--- src/rtl/la_spram_arb.sv ---
// la_spram_arb
// Round-robin arbiter that lets N requesters share one single-port RAM.
// Grant, ready and the RAM command are combinational (zero latency); the
// priority pointer and the read-response one-hot are registered.
//
// Ports
//   clk         clock, rising edge
//   nreset      synchronous active-low reset
//   req_valid   per-requester request
//   req_ready   per-requester grant (one-hot or zero)
//   req_we      per-requester write (1) / read (0)
//   req_addr    packed addresses, requester i at [i*AW +: AW]
//   req_din     packed write data
//   req_wmask   packed per-bit write masks
//   resp_valid  one-hot read-data-valid, one cycle after a granted read
//   resp_dout   read data, zero when no response is pending
//   mem_*       single-port RAM command; mem_dout returns one cycle after a read
module la_spram_arb #(
  parameter int N  = 2,
  parameter int DW = 32,
  parameter int AW = 10
) (
  input  logic              clk,
  input  logic              nreset,
  input  logic [N-1:0]      req_valid,
  output logic [N-1:0]      req_ready,
  input  logic [N-1:0]      req_we,
  input  logic [N*AW-1:0]   req_addr,
  input  logic [N*DW-1:0]   req_din,
  input  logic [N*DW-1:0]   req_wmask,
  output logic [N-1:0]      resp_valid,
  output logic [DW-1:0]     resp_dout,
  output logic              mem_ce,
  output logic              mem_we,
  output logic [AW-1:0]     mem_addr,
  output logic [DW-1:0]     mem_din,
  output logic [DW-1:0]     mem_wmask,
  input  logic [DW-1:0]     mem_dout
);

  // Keep the pointer at least one bit wide so N=1 still elaborates.
  localparam int PW = (N > 1) ? $clog2(N) : 1;

  logic [PW-1:0] r_ptr;
  logic [N-1:0]  r_resp;

  logic [PW:0]   w_idx;
  logic [N-1:0]  w_pick;
  logic [N-1:0]  w_gnt;
  logic          w_found;
  logic [PW-1:0] w_ptr_nxt;

  // Walk indices ptr, ptr+1, ... (mod N); first valid one wins.
  // Inner loop keeps all vector indexing constant.
  always_comb begin
    w_pick    = '0;
    w_found   = 1'b0;
    w_ptr_nxt = r_ptr;
    w_idx     = '0;
    for (int k = 0; k < N; k++) begin
      w_idx = {1'b0, r_ptr} + (PW+1)'(k);
      if (w_idx >= (PW+1)'(N)) w_idx = w_idx - (PW+1)'(N);
      for (int i = 0; i < N; i++) begin
        if (!w_found && (w_idx == (PW+1)'(i)) && req_valid[i]) begin
          w_found   = 1'b1;
          w_pick[i] = 1'b1;
          w_ptr_nxt = PW'((i + 1) % N);
        end
      end
    end
  end

  // Reset suppresses any grant in the same cycle.
  assign w_gnt     = nreset ? w_pick : '0;
  assign req_ready = w_gnt;

  always_comb begin
    mem_ce    = |w_gnt;
    mem_we    = 1'b0;
    mem_addr  = '0;
    mem_din   = '0;
    mem_wmask = '0;
    for (int i = 0; i < N; i++) begin
      if (w_gnt[i]) begin
        mem_we    = req_we[i];
        mem_addr  = req_addr[i*AW +: AW];
        mem_din   = req_din[i*DW +: DW];
        mem_wmask = req_wmask[i*DW +: DW];
      end
    end
  end

  always_ff @(posedge clk) begin
    if (!nreset) begin
      r_ptr  <= '0;
      r_resp <= '0;
    end else begin
      if (|w_gnt) r_ptr <= w_ptr_nxt;
      r_resp <= w_gnt & ~req_we;
    end
  end

  // Masking with nreset drops a read whose response would land in a reset cycle.
  assign resp_valid = r_resp & {N{nreset}};
  assign resp_dout  = (|resp_valid) ? mem_dout : '0;

endmodule

--- config.mk ---
export PLATFORM = asap7
export DESIGN_NAME = la_spram_arb
export DESIGN_NICKNAME = d
export VERILOG_FILES = /design/src/rtl/la_spram_arb.sv
export SDC_FILE = /design/constraint.sdc
export NUM_CORES = 1
export LEC_CHECK = 0
export BUFFER_PORTS_ARGS = -buffer_cell BUFx2_ASAP7_75t_R
export CORE_AREA = 1.5 1.5 9.9 10.9
export CORNER = TC
export CTS_BUF_LIST = BUFx4_ASAP7_75t_R BUFx8_ASAP7_75t_R BUFx16f_ASAP7_75t_R
export DETAILED_ROUTE_END_ITERATION = 7
export DIE_AREA = 0 0 11.4 12.4
export GPL_TIMING_DRIVEN = 0
export PLACE_DENSITY = 0.89
export RECOVER_POWER = 25
export SLEW_MARGIN = 20
export SYNTH_ARGS = -nofsm -noshare
export SYNTH_HDL_FRONTEND = slang
export SYNTH_SLANG_ARGS = --single-unit
export TNS_END_PERCENT = 10
--- constraint.sdc ---
# times in ps, capacitances in fF
create_clock -name clk -period 270 [get_ports clk]
set_input_delay 54 -clock clk [delete_from_list [all_inputs] [get_ports clk]]
set_output_delay 54 -clock clk [all_outputs]
set_load 2 [all_outputs]
==> impl_metrics.yaml, run 1 <==
drt:
  wl_m2_um: 443
  route.detailed.drc: 0
  first_pass_iters: 4
  wire_per_inst_um: 2.541
  ant_nets: 0
  vias_per_cell: 6.767
  drt_iter0_drc: 151
  routed_wl_um: 1568
  wl_m4_um: 249
  vias: 4175
  dr_wl_m3_um: 642
die:
  dieArea_um2: 141.4
  ioPinCount: 298
  dieWidth_um: 11.40
  start_util_pct: 31.12
  die_h_um: 12.40
  row_count: 34
  core_area_um2: 76.84
run_status:
  violations: "setup timing"
  outcome: "finished with violations"
global_routing:
  grt_pass1_vias: 4000
  grt_start_max_net_pins: 11
  grt_use_total_pct: 12.06
  grt_pass1_wl_um: 2177
  overflow: 0
logic_synthesis:
  synth_most_common_cell: "AND2x2"
  yosys-top-cells-area: "AND2x2 41%, AO32x1 35%, BUFx2 7.6%"
  ys_types: 13
  synth_seq_area_share_pct: 3.659
  synth_warnings: 1
  ys_seq_elements: 3
  synth.net_count: 425
  synth_top_area_share_pct: 41.34
  synth_common_cells: "113 x AND2x2, 71 x AO32x1, 25 x BUFx2"
  yosys.area.top_type: "AND2x2"
  async_reset_ff_share_pct: 0
  ys.flop_type: "DFFHQNx1"
  synth_area_per_cell_um2: 0.1000
  synthCells: 239
  syn-cell-area_um2: 23.91
power:
  power_frac_comb_pct: 80.9
  p_sw_uw: 86.55
  p_leak_uw: 0.05597
  p_int_uw: 163.4
  finalPower_uw: 250.0
  powerDensity_nw_per_um2: 4840
  clkPwrFrac_pct: 13.3
  peakVddDrop_mv: 1.290
  sequentialPowerShare_pct: 5.8
  switching_share_pct: 34.62
placement:
  finalWeightedCongestion: 0.5955
  hpwl_um: 1322
  port_buffers: 296
critical_path:
  required_ps: 216
  worstSetupPathType: "flop to primary output"
  end_kind: "primary output"
  reg2reg_from: "r_ptr"
  startpoint_type: "flop"
  worstPathArrival_ps: 252
  crit_start: "r_ptr"
  path_max_fanout: 10
layout:
  areaGrowthSynthToFinish_pct: 116.0
  antennaDiodeCount: 0
  fillers: 390
  post-route-util_pct: 67.23
  layout.nets: 736
  drive_gt1_share_pct: 85.25
clock_network:
  cts_buffers: 3
  numClockSinks: 3
  clkSlewWorstSetupHoldPaths_ps: 10
  cts_tree: "done"
  cts_max_path_buffers: 2
  hold_buffers: 0
  root_buffer: "BUFx4"
  cts_max_level: 1
  clock_latency_ps: 44
timing:
  hold_viol: 0
  slew_viol_final: 0
  relSlewSlack_pct: 87.09
  finalSetupViolCount: 76
  worst_slew_pin_slew_ps: 41.33
  post-route-min-period_ps: 306.1
  setup_ws_ps: -36.13
  clock.fmax_mhz: 3267
  min_period_over_period_pct: 113.4
  rsz0062_at_grt: "yes"
  skew_ps: 0.6055
worst_hold_path:
  hold_path.class: "input pin to flop"
  worstHoldStart: "req_we[0]"
job:
  cap_violations: 0
[registers in the layout (all words and copies together) (netlist names)]
signal,flops
r_ptr,1
r_resp,2
[metal layers]
metal | GRT usage (%) | share of wire (%) | vias to the layer above
M7 | 0 | 0 | -
M2 | 22.78 | 28 | 1940
M3 | 22.24 | 41 | 499
M5 | 8.827 | 15 | 0
M1 | - | - | 1526
M4 | 5.848 | 16 | 210
M6 | 0 | 0 | 0
[power groups by stage]
stage	registers (µW)	clock network, µW	logic [µW]
finish	14.5	33.4	202
global placement	14.9	0	174
floorplan	14.8	0	90.8
detailed placement	14.9	0	176
CTS	14.5	33.6	196
global route	14.5	34.3	209
[cell families after synthesis]
group / Yosys count / share of synthesized area, %
AOI/OAI and AO/OA: 79 / 38.60
buffers and inverters: 41 / 15.06
DFF: 3 / 3.659
and+or+nand+nor: 116 / 42.68
[layout make-up]
cell class                      instances  area [µm²]  area share, %
Buffer                                 36       4.520          8.750
Clock buffer                            4      0.4082         0.7903
Inverter                                5      0.2333         0.4516
Multi-Input combinational cell        195       19.49          37.74
Sequential cell                         3      0.8748          1.693
Tap cell                               68       1.983          3.839
Timing Repair Buffer                  306       24.14          46.74
[worst paths after layout]
check	endpoint	slack (ps)	cells past startpoint
worst max-delay path	mem_din[20]	-36	6
worst min-delay path	r_resp[0]	33	3
worst max register to register	r_resp[0]	103	3
worst min register to register	r_ptr	94	3
[cell usage in the layout (no fill, tap or decap), drive strengths merged]
| cell type | synthesis | layout |
|---|---|---|
| AND3 | 2 | 2 |
| INV | 5 | 5 |
| AND2 | 113 | 113 |
| NAND2 | 1 | 1 |
| DFFHQN | 3 | 3 |
| BUF | 36 | 346 |
| OA21 | 3 | 3 |
| AO32 | 75 | 75 |
| OAI21 | 1 | 1 |
[worst max-delay path, stage by stage (launching register included)]
cell and delay, ps:
DFFHQNx1 62, NAND2x2 25, AND2x4 25, BUFx12f 22, BUFx12f 20, AO32x1 28
BUFx3 22
[stage by stage]
step | instances | setup TNS, ps | setup slack, ps | instance area, µm² | hold WS (ps)
finish | 617 | -2169 | -36.13 | 51.66 | 32.78
global route | 617 | -2622 | -41.79 | 51.66 | 34.27
CTS | 615 | -2320 | -36.01 | 50.80 | 32.69
detailed placement | 603 | -85.23 | -7.375 | 47.47 | 79.18
global placement | 603 | -52.52 | -6.723 | 47.47 | 77.27
floorplan | 239 | 0 | 31.42 | 23.91 | 61.24
[timing repair]
item | CTS | global route
endpoints found under the setup margin | 76 | 106
pin swaps | 17 | 38
setup buffers | 4 | 1
gates cloned | 4 | 2
resized for setup | 76 | 33
Note: power is estimated with default switching activity, not from simulation.
==> run 2, diff against run 1 <==
CELL_PAD_IN_SITES_DETAIL_PLACEMENT = 0   (was not set)
CELL_PAD_IN_SITES_GLOBAL_PLACEMENT = 1   (was not set)
CORE_AREA = 1.5 1.5 12.3 13.6   (was 1.5 1.5 9.9 10.9)
CTS_CLUSTER_SIZE = 12   (was not set)
DIE_AREA = 0 0 13.8 15.1   (was 0 0 11.4 12.4)
==> impl_metrics.yaml, run 2 (synthesis results as in run 1) <==
timing:
  rsz0062_at_grt: "yes"
  hold_viol: 0
  worst_slew_pin_slew_ps: 40.90
  min_period_over_period_pct: 114.7
  skew_ps: 0.9745
  whs_ps: 34.40
  slew_viol_final: 0
  post-route-min-period_ps: 309.8
  finalSetupTns_ps: -2397
  finalSetupViolCount: 75
  setup_ws_ps: -39.80
  clock.fmax_mhz: 3228
  relSlewSlack_pct: 87.22
clock_network:
  clkSlewWorstSetupHoldPaths_ps: 10
  cts_max_path_buffers: 2
  clock_latency_ps: 44
  cts_max_level: 1
  cts_buffers: 3
  cts_tree: "done"
  root_buffer: "BUFx4"
  numClockSinks: 3
layout:
  drive_gt1_share_pct: 85.25
  layout.nets: 736
  post-route-util_pct: 40.16
  largest_reg_flops: 2
  top_register: "r_resp"
  fin_cells: 637
  areaGrowthSynthToFinish_pct: 114.4
  mostFrequentLayoutCell: "BUFx2"
  top_regs: "r_resp (2), r_ptr (1)"
  antennaDiodeCount: 0
  layout_common_cells: "286 x BUFx2, 112 x AND2x2, 71 x AO32x1"
drt:
  route.detailed.drc: 0
  drt_iter0_drc: 77
  vias: 3970
  vias_per_cell: 6.232
  first_pass_iters: 6
  routed_wl_um: 1498
  ant_nets: 0
  wire_per_inst_um: 2.352
critical_path:
  worstPathArrival_ps: 256
  crit_chain: "BUFx3 -> NAND2x2 -> AND2x4 -> BUFx12f -> BUFx12f -> AO32x2 -> BUFx6f"
  crit_top_cell: "BUFx12f"
  crit_buf_inv: 4
  startpoint_type: "flop"
  cpPeakStageDelay_ps: 54
  path_max_fanout: 10
  slowest_stage: "DFFHQNx1"
  worstSetupPathType: "flop to primary output"
  critical_path.top_delay_family: "buffers and inverters"
  end_kind: "primary output"
  required_ps: 216
global_routing:
  grt_start_max_net_pins: 11
  grt_pass1_wl_um: 2164
  grt_pass1_vias: 3944
  overflow: 0
  grt_use_total_pct: 8.038
die:
  start_util_pct: 18.73
  row_count: 44
  die_h_um: 15.10
  dieArea_um2: 208.4
  ioPinCount: 298
  dieWidth_um: 13.80
  core_area_um2: 127.7
power:
  peakVddDrop_mv: 1.365
  finalPower_uw: 240.5
  powerDensity_nw_per_um2: 4691
  p_leak_uw: 0.05326
placement:
  port_buffers: 296
  hpwl_um: 1287
  dp.cells: 623
  finalWeightedCongestion: 0.5751
run_status:
  outcome: "finished with violations"
  violations: "setup timing"
job:
  cap_violations: 0
worst_hold_path:
  hold_path.class: "input pin to flop"
-- run 2: cell count changes in the layout (fill, tap and decap cells not counted) --
cell and delta:
BUFx12f -1, BUFx2 +44, BUFx3 -41, BUFx4 +1
BUFx6f -3
-- run 2: final timing paths --
kind	start	to	slack, ps	cells past startpoint
worst min-delay path	req_we[0]	r_resp[0]	34	3
worst max-delay path	r_ptr	mem_din[6]	-40	7
worst max register to register	r_ptr	r_resp[1]	99	5
worst min register to register	r_ptr	r_ptr	101	4
-- run 2: final cells by class --
| type | instances | area (µm²) |
|---|---|---|
| fillers | 655 | 76.40 |
| plain buffers | 36 | 4.330 |
| inverters | 5 | 0.2333 |
| well taps | 88 | 2.566 |
| flip-flops and latches | 3 | 0.8748 |
| multi-input cells | 195 | 19.49 |
| clock buffers | 4 | 0.4082 |
| repair buffers | 306 | 23.36 |
-- run 2: report_power, final --
part	switching [µW]	internal [µW]
combinational	76.1	117
clock	7.16	26.1
sequential	0.268	14.0
total	83.5	157
-- run 2: per-layer routing --
metal / up-vias / wire, µm / track usage (%)
M5: 0 / 173 / 4.981
M3: 439 / 610 / 14.58
M6: 0 / 0 / 0
M7: - / 0 / 0
M4: 175 / 248 / 5.268
M1: 1526 / - / -
M2: 1830 / 466 / 14.89
-- run 2: worst reg2reg max path: stages (launching register included) --
cell      delay (ps)
DFFHQNx1          52
BUFx3             26
NAND2x2           12
BUFx3             20
AND3x1            27
AND2x2            22
-- run 2: per-stage QoR --
step	area, µm²	setup WS [ps]
final	51.26	-39.80
after global placement	48.06	-11.06
after floorplan	23.91	31.42
after detailed placement	48.06	-13.28
after global routing	51.26	-46.70
after CTS	51.10	-36.74
-- run 2: timing repair --
action | 4_1_cts | 5_1_grt
hold buffers | 0 | 0
setup buffers | 6 | 0
cloned | 4 | 0
resized for setup | 54 | 5
setup endpoints to repair | 76 | 105
pin swaps | 6 | 3
==> run 3, diff against run 2 <==
BUFFER_PORTS_ARGS = -buffer_cell BUFx3_ASAP7_75t_R   (was -buffer_cell BUFx2_ASAP7_75t_R)
==> impl_metrics.yaml, run 3 (synthesis results as in run 1) <==
die:
  ioPinCount: 298
  dieArea_um2: 208.4
  dieWidth_um: 13.80
  start_util_pct: 18.73
  core_area_um2: 127.7
  row_count: 44
  die_h_um: 15.10
power:
  power_frac_comb_pct: 81.9
  powerDensity_nw_per_um2: 4775
  clkPwrFrac_pct: 12.7
  p_int_uw: 178.6
  sequentialPowerShare_pct: 5.4
  switching_share_pct: 32.04
  p_leak_uw: 0.06364
  peakVddDrop_mv: 1.300
  p_sw_uw: 84.21
drt:
  wire_per_inst_um: 2.412
  route.detailed.drc: 0
  drt_iter0_drc: 74
  ant_nets: 0
  first_pass_iters: 4
  routed_wl_um: 1539
  vias: 3989
  vias_per_cell: 6.252
critical_path:
  startpoint_type: "flop"
  worstPathArrival_ps: 254
  critical_path.top_delay_family: "buffers and inverters"
  end_kind: "primary output"
  slowest_stage: "DFFHQNx1"
  cpPeakStageDelay_ps: 54
  crit_top_cell: "BUFx12f"
  path_max_fanout: 10
  crit_buf_inv: 4
  worstSetupPathType: "flop to primary output"
  crit_chain: "BUFx3 -> NAND2x2 -> AND2x4 -> BUFx12f -> BUFx12f -> AO32x2 -> BUFx6f"
  required_ps: 216
placement:
  dpl_cell_area_um2: 52.37
  hpwl_um: 1331
  finalWeightedCongestion: 0.5739
  port_buffers: 296
  dp_slack_ps: -5.725
layout:
  layout.nets: 737
  largest_reg_flops: 2
  drive_gt1_share_pct: 85.27
  postLayoutCellArea_um2: 55.05
  mostFrequentLayoutCell: "BUFx3"
  post-route-util_pct: 43.12
  top_register: "r_resp"
  antennaDiodeCount: 0
  areaGrowthSynthToFinish_pct: 130.2
  top_regs: "r_resp (2), r_ptr (1)"
  layout_common_cells: "304 x BUFx3, 112 x AND2x2, 71 x AO32x1"
clock_network:
  numClockSinks: 3
  clkSlewWorstSetupHoldPaths_ps: 10
  cts_tree: "done"
  cts_max_level: 1
  cts_buffers: 3
  hold_buffers: 0
  cts_max_path_buffers: 2
  root_buffer: "BUFx4"
  clock_latency_ps: 44
timing:
  min_period_over_period_pct: 114.0
  hold_viol: 0
  worst_slew_pin_slew_ps: 37.73
  skew_ps: 0.5500
  setup_ws_ps: -37.90
  clock.fmax_mhz: 3248
  slew_viol_final: 0
  finalSetupViolCount: 75
  relSlewSlack_pct: 88.21
  rsz0062_at_grt: "yes"
  post-route-min-period_ps: 307.9
global_routing:
  grt_use_total_pct: 8.402
  grt_start_max_net_pins: 11
  overflow: 0
  grt_pass1_vias: 4005
  grt_pass1_wl_um: 2253
job:
  cap_violations: 0
run_status:
  outcome: "finished with violations"
  violations: "setup timing"
worst_hold_path:
  hold_path.class: "input pin to flop"
==> run 3: cell count changes in the layout (fill, tap and decap cells not counted) <==
cell / change
BUFx2: -265
BUFx3: +269
BUFx4: -1
BUFx4f: +1
BUFx6f: -3
==> run 3: worst min-delay path: stages <==
cell and delay (ps):
BUFx3 14, INVx1 7, AND3x1 15
==> run 3: power groups by stage <==
| stage | clock network (µW) | registers [µW] | logic (µW) |
|---|---|---|---|
| detailed placement | 0 | 14.9 | 202 |
| floorplan | 0 | 14.8 | 90.8 |
| finish | 33.3 | 14.3 | 215 |
| CTS | 33.9 | 14.3 | 215 |
| global route | 35.0 | 14.3 | 224 |
| global placement | 0 | 14.9 | 201 |
==> run 3: metal layers <==
metal  global-route usage (%)  vias up  part of all wire (%)  routed length, µm
M1                          -     1528                     -                  -
M2                      15.50     1882                    32                487
M3                      15.41      412                    41                633
M4                      5.324      167                    15                238
M5                      5.232        0                    12                179
M6                          0        0                     0                  0
M7                          0        -                     0                  0
==> run 3: cell type report <==
cell class	count	area (µm²)
clock buffer	4	0.4082
timing repair buffer	307	27.22
tap	88	2.566
fill	678	72.61
buffer	36	4.257
multi-input combinational	195	19.49
sequential	3	0.8748
inverter	5	0.2333
==> run 3: final timing paths <==
kind	cells past startpoint	from	endpoint	slack, ps
min	3	req_we[0]	r_resp[0]	33
min reg2reg	4	r_ptr	r_ptr	102
max reg2reg	5	r_ptr	r_resp[1]	100
max	7	r_ptr	mem_din[6]	-38
==> run 3: stage by stage <==
stage / cells / hold slack (ps) / setup TNS [ps] / total power, µW
global route: 638 / 33.01 / -2917 / 273.6
CTS: 638 / 32.64 / -2241 / 262.8
detailed placement: 623 / 78.67 / -33.83 / 217.1
floorplan: 239 / 61.24 / 0 / 105.6
finish: 638 / 33.40 / -2239 / 262.9
global placement: 623 / 77.60 / -16.95 / 216.1
==> run 3: what timing repair did <==
| action | CTS | global route |
|---|---|---|
| endpoints found under the setup margin | 76 | 106 |
| pin swaps | 7 | 3 |
| setup buffers | 6 | 0 |
| resized for setup | 17 | 7 |
| gates cloned | 5 | 0 |
